==> config.mk <==
export PLATFORM = ihp-sg13g2
export DESIGN_NAME = keypad_scan_flat
export DESIGN_NICKNAME = d
export VERILOG_FILES = /design/src/rtl/keypad_scan_pkg.sv /design/src/rtl/keypad_scan_if.sv /design/src/rtl/keypad_scan_tick_gen.sv /design/src/rtl/keypad_scan.sv /design/src/flat_wrapper.sv
export SDC_FILE = /design/constraint.sdc
export NUM_CORES = 1
export LEC_CHECK = 0
export BUFFER_PORTS_ARGS = -buffer_cell sg13g2_buf_2
export CAP_MARGIN = 20
export CORE_MARGIN = 25
export CORE_UTILIZATION = 65
export DETAILED_ROUTE_END_ITERATION = 10
export GPL_TIMING_DRIVEN = 0
export PLACE_DENSITY = 0.92
export SLEW_MARGIN = 30
export SYNTH_ARGS = -nofsm -noshare
export SYNTH_HDL_FRONTEND = slang
export SYNTH_HIERARCHICAL = 1
export SYNTH_SLANG_ARGS = --single-unit
==> constraint.sdc <==
create_clock -name clk -period 7.3 [get_ports clk]
set_clock_uncertainty 0.1 [all_clocks]
set_input_delay 1.095 -clock clk [delete_from_list [all_inputs] [get_ports clk]]
set_output_delay 1.095 -clock clk [all_outputs]
set_load 0.02 [all_outputs]
==> src/rtl/keypad_scan_pkg.sv <==
// Shared constants, state encodings and the key-code mapping for the 3x4 keypad scanner.
package keypad_scan_pkg;

  localparam int NUM_ROWS  = 4;
  localparam int NUM_COLS  = 3;
  localparam int SNAP_BITS = NUM_ROWS * NUM_COLS;

  localparam logic [3:0] KEY_STAR = 4'd10;
  localparam logic [3:0] KEY_ZERO = 4'd0;
  localparam logic [3:0] KEY_HASH = 4'd11;

  typedef enum logic [1:0] {
    ST_IDLE,
    ST_CAND,
    ST_PRESSED,
    ST_REL
  } scan_state_e;

  typedef enum logic [1:0] {
    CLS_NONE,
    CLS_SINGLE,
    CLS_MULTI
  } sweep_cls_e;

  // Digits 1..9 occupy the top three rows; the bottom row carries *, 0, #.
  function automatic logic [3:0] key_code(input int unsigned row, input int unsigned col);
    if (row < NUM_ROWS - 1) begin
      return 4'(row * NUM_COLS + col + 1);
    end
    case (col)
      0:       return KEY_STAR;
      1:       return KEY_ZERO;
      default: return KEY_HASH;
    endcase
  endfunction

endpackage

==> src/rtl/keypad_scan_if.sv <==
// Pin-side and consumer-side signals of the keypad scanner.
interface keypad_scan_if;
  import keypad_scan_pkg::*;

  logic [NUM_ROWS-1:0] key_row;
  logic [NUM_COLS-1:0] key_col;
  logic [3:0]          key_data;
  logic                key_valid;
  logic                key_held;

  modport master (
    input  key_row,
    output key_col,
    output key_data,
    output key_valid,
    output key_held
  );

  modport slave (
    output key_row,
    input  key_col,
    input  key_data,
    input  key_valid,
    input  key_held
  );
endinterface

==> src/rtl/keypad_scan_tick_gen.sv <==
// Column dwell timer and column rotator; tick marks the last cycle of each dwell.
module scan_tick_gen
  import keypad_scan_pkg::*;
#(
  parameter int CLK_DIV = 25000
) (
  input  logic       clk,
  input  logic       rst_n,
  output logic       tick,
  output logic [1:0] col_idx
);

  localparam int              CNT_W    = (CLK_DIV > 1) ? $clog2(CLK_DIV) : 1;
  localparam logic [CNT_W-1:0] CNT_LAST = CNT_W'(CLK_DIV - 1);
  localparam logic [1:0]      COL_LAST = 2'(NUM_COLS - 1);

  logic [CNT_W-1:0] cnt_reg;
  logic [1:0]       col_reg;

  assign tick    = (cnt_reg == CNT_LAST);
  assign col_idx = col_reg;

  always_ff @(posedge clk) begin
    if (!rst_n) begin
      cnt_reg <= '0;
      col_reg <= '0;
    end else begin
      cnt_reg <= tick ? '0 : cnt_reg + 1'b1;
      if (tick) begin
        col_reg <= (col_reg == COL_LAST) ? 2'd0 : col_reg + 2'd1;
      end
    end
  end

endmodule

==> src/rtl/keypad_scan.sv <==
// Keypad matrix scanner: synchronizes rows, builds a 12-bit sweep snapshot and
// debounces single-key presses and releases at sweep granularity.
module keypad_scan
  import keypad_scan_pkg::*;
#(
  parameter int CLK_DIV        = 25000,
  parameter int DEBOUNCE_SCANS = 20
) (
  input  logic          clk,
  input  logic          rst_n,
  keypad_scan_if.master kp
);

  localparam int               DB_W    = $clog2(DEBOUNCE_SCANS + 1);
  localparam logic [DB_W-1:0]  DB_DONE = DB_W'(DEBOUNCE_SCANS);
  localparam logic [DB_W-1:0]  DB_ONE  = DB_W'(1);

  logic                  tick;
  logic [1:0]            col_idx;
  logic [NUM_COLS-1:0]   key_col_w;
  logic [NUM_ROWS-1:0]   row_meta_reg, row_sync_reg;
  logic [SNAP_BITS-1:0]  snap_reg, snap_next;
  logic                  sweep_end;
  logic [1:0]            hits;
  logic [3:0]            hit_code;
  sweep_cls_e            cls;

  scan_state_e           state_reg, state_next;
  logic [DB_W-1:0]       cnt_reg, cnt_next, cnt_inc;
  logic [3:0]            cand_reg, cand_next;
  logic [3:0]            data_reg, data_next;
  logic                  valid_reg, valid_next;
  logic                  held_reg, held_next;

  scan_tick_gen #(
    .CLK_DIV (CLK_DIV)
  ) u_tick_gen (
    .clk     (clk),
    .rst_n   (rst_n),
    .tick    (tick),
    .col_idx (col_idx)
  );

  genvar gi;
  generate
    for (gi = 0; gi < NUM_COLS; gi++) begin : g_col_drive
      assign key_col_w[gi] = (col_idx != 2'(gi));
    end
  endgenerate

  assign kp.key_col   = key_col_w;
  assign kp.key_data  = data_reg;
  assign kp.key_valid = valid_reg;
  assign kp.key_held  = held_reg;

  always_ff @(posedge clk) begin
    if (!rst_n) begin
      row_meta_reg <= '1;
      row_sync_reg <= '1;
      snap_reg     <= '0;
    end else begin
      row_meta_reg <= kp.key_row;
      row_sync_reg <= row_meta_reg;
      snap_reg     <= snap_next;
    end
  end

  // Classification looks at snap_next so the column stored on the closing tick is included.
  always_comb begin
    snap_next = snap_reg;
    if (tick) begin
      snap_next[col_idx*NUM_ROWS +: NUM_ROWS] = ~row_sync_reg;
    end
  end

  assign sweep_end = tick && (col_idx == 2'(NUM_COLS - 1));

  always_comb begin
    hits     = 2'd0;
    hit_code = 4'd0;
    for (int i = 0; i < SNAP_BITS; i++) begin
      if (snap_next[i]) begin
        if (hits != 2'd2) hits = hits + 2'd1;
        hit_code = key_code(i % NUM_ROWS, i / NUM_ROWS);
      end
    end
    cls = (hits == 2'd0) ? CLS_NONE : ((hits == 2'd1) ? CLS_SINGLE : CLS_MULTI);
  end

  assign cnt_inc = (cnt_reg == DB_DONE) ? cnt_reg : cnt_reg + DB_ONE;

  always_ff @(posedge clk) begin
    if (!rst_n) begin
      state_reg <= ST_IDLE;
      cnt_reg   <= '0;
      cand_reg  <= '0;
      data_reg  <= '0;
      valid_reg <= 1'b0;
      held_reg  <= 1'b0;
    end else begin
      state_reg <= state_next;
      cnt_reg   <= cnt_next;
      cand_reg  <= cand_next;
      data_reg  <= data_next;
      valid_reg <= valid_next;
      held_reg  <= held_next;
    end
  end

  always_comb begin
    state_next = state_reg;
    cnt_next   = cnt_reg;
    cand_next  = cand_reg;
    data_next  = data_reg;
    valid_next = 1'b0;
    held_next  = held_reg;
    if (sweep_end) begin
      case (state_reg)
        ST_IDLE: begin
          if (cls == CLS_SINGLE) begin
            cand_next  = hit_code;
            cnt_next   = DB_ONE;
            state_next = ST_CAND;
          end
        end
        ST_CAND: begin
          if (cls == CLS_SINGLE && hit_code == cand_reg) begin
            cnt_next = cnt_inc;
            if (cnt_inc == DB_DONE) begin
              data_next  = cand_reg;
              valid_next = 1'b1;
              held_next  = 1'b1;
              state_next = ST_PRESSED;
            end
          end else if (cls == CLS_SINGLE) begin
            cand_next = hit_code;
            cnt_next  = DB_ONE;
          end else begin
            cnt_next   = '0;
            state_next = ST_IDLE;
          end
        end
        ST_PRESSED: begin
          if (!(cls == CLS_SINGLE && hit_code == data_reg)) begin
            cnt_next   = '0;
            state_next = ST_REL;
          end
        end
        ST_REL: begin
          // Any activity during release restarts the empty-sweep count; no rollover.
          if (cls == CLS_NONE) begin
            cnt_next = cnt_inc;
            if (cnt_inc == DB_DONE) begin
              cnt_next   = '0;
              held_next  = 1'b0;
              state_next = ST_IDLE;
            end
          end else begin
            cnt_next = '0;
          end
        end
        default: state_next = ST_IDLE;
      endcase
    end
  end

endmodule

==> src/flat_wrapper.sv <==
// flat-port wrapper written by rule: the top's interface ports become plain ports
module keypad_scan_flat import keypad_scan_pkg::*;
#(
  parameter int CLK_DIV        = 25000,
  parameter int DEBOUNCE_SCANS = 20
)
  (clk, rst_n, kp_key_row, kp_key_col, kp_key_data, kp_key_valid, kp_key_held);
  keypad_scan_if kp_i ();
  input  logic clk;
  input  logic rst_n;
  input wire logic [$bits(kp_i.key_row)-1:0] kp_key_row;
  output wire logic [$bits(kp_i.key_col)-1:0] kp_key_col;
  output wire logic [$bits(kp_i.key_data)-1:0] kp_key_data;
  output wire logic [$bits(kp_i.key_valid)-1:0] kp_key_valid;
  output wire logic [$bits(kp_i.key_held)-1:0] kp_key_held;
  assign kp_i.key_row = kp_key_row;
  assign kp_key_col = kp_i.key_col;
  assign kp_key_data = kp_i.key_data;
  assign kp_key_valid = kp_i.key_valid;
  assign kp_key_held = kp_i.key_held;
  keypad_scan #(.CLK_DIV(CLK_DIV), .DEBOUNCE_SCANS(DEBOUNCE_SCANS)) u_core (.clk(clk), .rst_n(rst_n), .kp(kp_i));
endmodule
==> metrics.txt <==
detailed-placement wirelength estimate=9800 µm; largest cells by area after synthesis=dfrbpq_1 (41%), a21oi_1 (4.9%), mux2_1 (4.8%), nor2_1 (4.5%), o21ai_1 (4.1%); Compound-Gate Fraction of Synth Area=14.4%; RSZ-0062 raised after global routing=false; first-pass iteration count of the detailed router=5; Min-Delay Path Class=flop to flop; die width=150 µm; FF-to-FF path depth=19; worst slew pin tran=0.384 ns; Hold Buf Count CTS=0; FF-to-FF End=u_core/state_reg[1]; Top FF cell, synth=dfrbpq_1; number of global-route vias before repair=3,321; initial antenna violation count=0; xor/xnor cell area share of the yosys netlist=3.35%; Netlist cell types=36; Avg WL per Cell=23.2 µm; worst-path fanout max=8; fin crit share=50.1%; antenna viol nets, final=0; post-synthesis simple-gate area fraction=31.2%; total track usage=7.98%; max-fanout violation count=0; DRC violations left=0; max-slew violations=0; area of the core=9770 µm²; Pwr per Cell Area=72.2 nW/µm²; Port Buffers=14; CP arrival=3.67 ns; mapped cell area=6490 µm²; Critical Path RT=7.31 ns; crit path launch=u_core/u_tick_gen/cnt_reg[0]; Clock Root Buffer=buf_4; worst skew pair latency=0.23 ns; top-count cell post-synth=dfrbpq_1; height of the die=150 µm; IO Pins=15; CTS tree=done; multi-input logic area=3510 µm²; CP endpoint=u_core/state_reg[1]; Setup TNS=0 ns; routed wire length=12,500 µm; routed wl Metal3=4590 µm; first-pass GRT wire length=20,600 µm; crit start category=flop; Max Cap Violations=0; DR iter-0 viols=452; flops & latches, synth=54; final setup fails=0; vias post-DR=3,481; Post-synth top cells=dfrbpq_1 (54), nor2_1 (40), a21oi_1 (35), nand2_1 (35), o21ai_1 (29); CTS max path bufs=2; initial core utilization=66.5%; routability cong.=0.476; Final Hold Vio Count=0; R2R setup slack=3.65 ns; Metal4 routed WL=1050 µm; status=finished, final reports clean; final-layout fill cell count=463; largest area contributor in the netlist=dfrbpq_1; largest net degree at the start of global routing=9; register area=2650 µm²; grt total ovfl=0; max reg flops=15; register area share after synthesis=40.8%; Area Growth Syn to Fin=12.1%; Rel. slew slack=84.7%; Vias/cell=6.47; maximum VDD drop=1.03 mV; row count=26; CP endpoint kind=flop; synth warn=5; Tapcell Cnt=0; FMAX=274 MHz; total CTS buffers=9; wl on Metal2=6820 µm; mux contribution to synthesized area=5.06%; FF-to-FF Start=u_core/u_tick_gen/cnt_reg[0]; clock sink count=54; Power Total=0.000525 W; Die ar.=22,500 µm²; post_cts resized=0; clk slew on worst S/H paths=0.05 ns; post-CTS setup buffers=0; Post-Syn Area per Cell=14.7 µm²; H-tree Lvls=3; Nets=544; Tmin final=3.65 ns; Ant. Diodes=0; share of layout cells above drive strength 1=9.48%; Mapped Cells=442; Static Leak=189 nW; WS Path Type=flop to flop; share of the synthesized area in the top cell type=40.8%; main combinational cell family by area after synthesis=simple AND/OR/NAND/NOR gates
how the worst min path moves through the flow:
stage,from,to,slack (ns),depth (start not counted)
floorplan,u_core/row_meta_reg[0],u_core/row_sync_reg[0],0.15,1
CTS,u_core/row_meta_reg[2],u_core/row_sync_reg[2],0.17,1
finish,u_core/row_meta_reg[2],u_core/row_sync_reg[2],0.17,1
detailed placement,u_core/row_meta_reg[2],u_core/row_sync_reg[2],0.16,1
global placement,u_core/row_meta_reg[3],u_core/row_sync_reg[3],0.15,1
global route,u_core/row_meta_reg[2],u_core/row_sync_reg[2],0.18,1
power by group:
group / internal (W) / switching, W
clock network: 0.0000464 / 0.0000643
logic: 0.00000437 / 0.0000104
registers: 0.000398 / 0.00000189
area by class of cell:
| type | instances | area share (%) |
|---|---|---|
| Sequential cell | 54 | 36.4 |
| Timing Repair Buffer | 33 | 3.64 |
| Clock buffer | 9 | 1.80 |
| Buffer | 17 | 2.39 |
| Clock inverter | 2 | 0.150 |
| Inverter | 27 | 2.04 |
| Multi-Input combinational cell | 342 | 48.2 |
| Tie cell | 54 | 5.39 |
per-stage QoR:
stage	instances	hold slack [ns]	setup slack (ns)	cell area, µm²	utilization [%]
after CTS	538	0.173	3.66	7280	74.5
after detailed placement	527	0.159	3.68	7130	73.1
final	538	0.169	3.65	7280	74.5
after floorplan	494	0.153	4.58	6870	-
after global placement	508	0.155	4.06	7000	71.6
after global routing	538	0.179	3.28	7280	74.5
cells by family after synthesis:
kind of cell,after synthesis
buffers and inverters,44
AO/OA/AOI/OAI,91
XOR/XNOR,15
other,2
multiplexers,18
AND/OR/NAND/NOR,218
flip-flops,54
critical path: stages, from the launching register on:
cell	delay (ns)
dfrbpq_1	0.24
and3_1	0.15
buf_8	0.09
nand4_1	0.27
nor2_1	0.19
buf_2	0.15
buf_1	0.18
inv_1	0.18
nor3_2	0.23
nor3_2	0.10
buf_1	0.16
a221oi_1	0.20
or4_1	0.15
a221oi_1	0.15
a221oi_1	0.37
buf_2	0.18
buf_1	0.16
nand4_1	0.14
a22oi_1	0.11
nor2_1	0.05
per-layer routing:
layer	vias to the layer above	part of all wire (%)	GRT usage (%)
Metal1	1737	-	-
Metal5	-	0.32	0
Metal4	4	8.4	0.625
Metal3	181	37	10.3
Metal2	1559	55	22.6
cells in the final DEF, fill, tap and decap left out, types with 8 or more instances in the layout:
cell type	instances
buf_1	27
xnor2_1	8
a221oi_1	12
nor3_1	13
nand3_1	15
o21ai_1	29
and2_1	14
inv_1	28
nor2_1	40
a21oi_1	35
buf_2	20
tiehi	54
nor4_1	9
buf_4	10
nor2_2	13
nand2b_1	20
mux2_1	17
nor2b_1	11
dfrbpq_1	54
nand4_1	15
nand2_1	35
No activity file was read; power rests on OpenSTA's default activity.
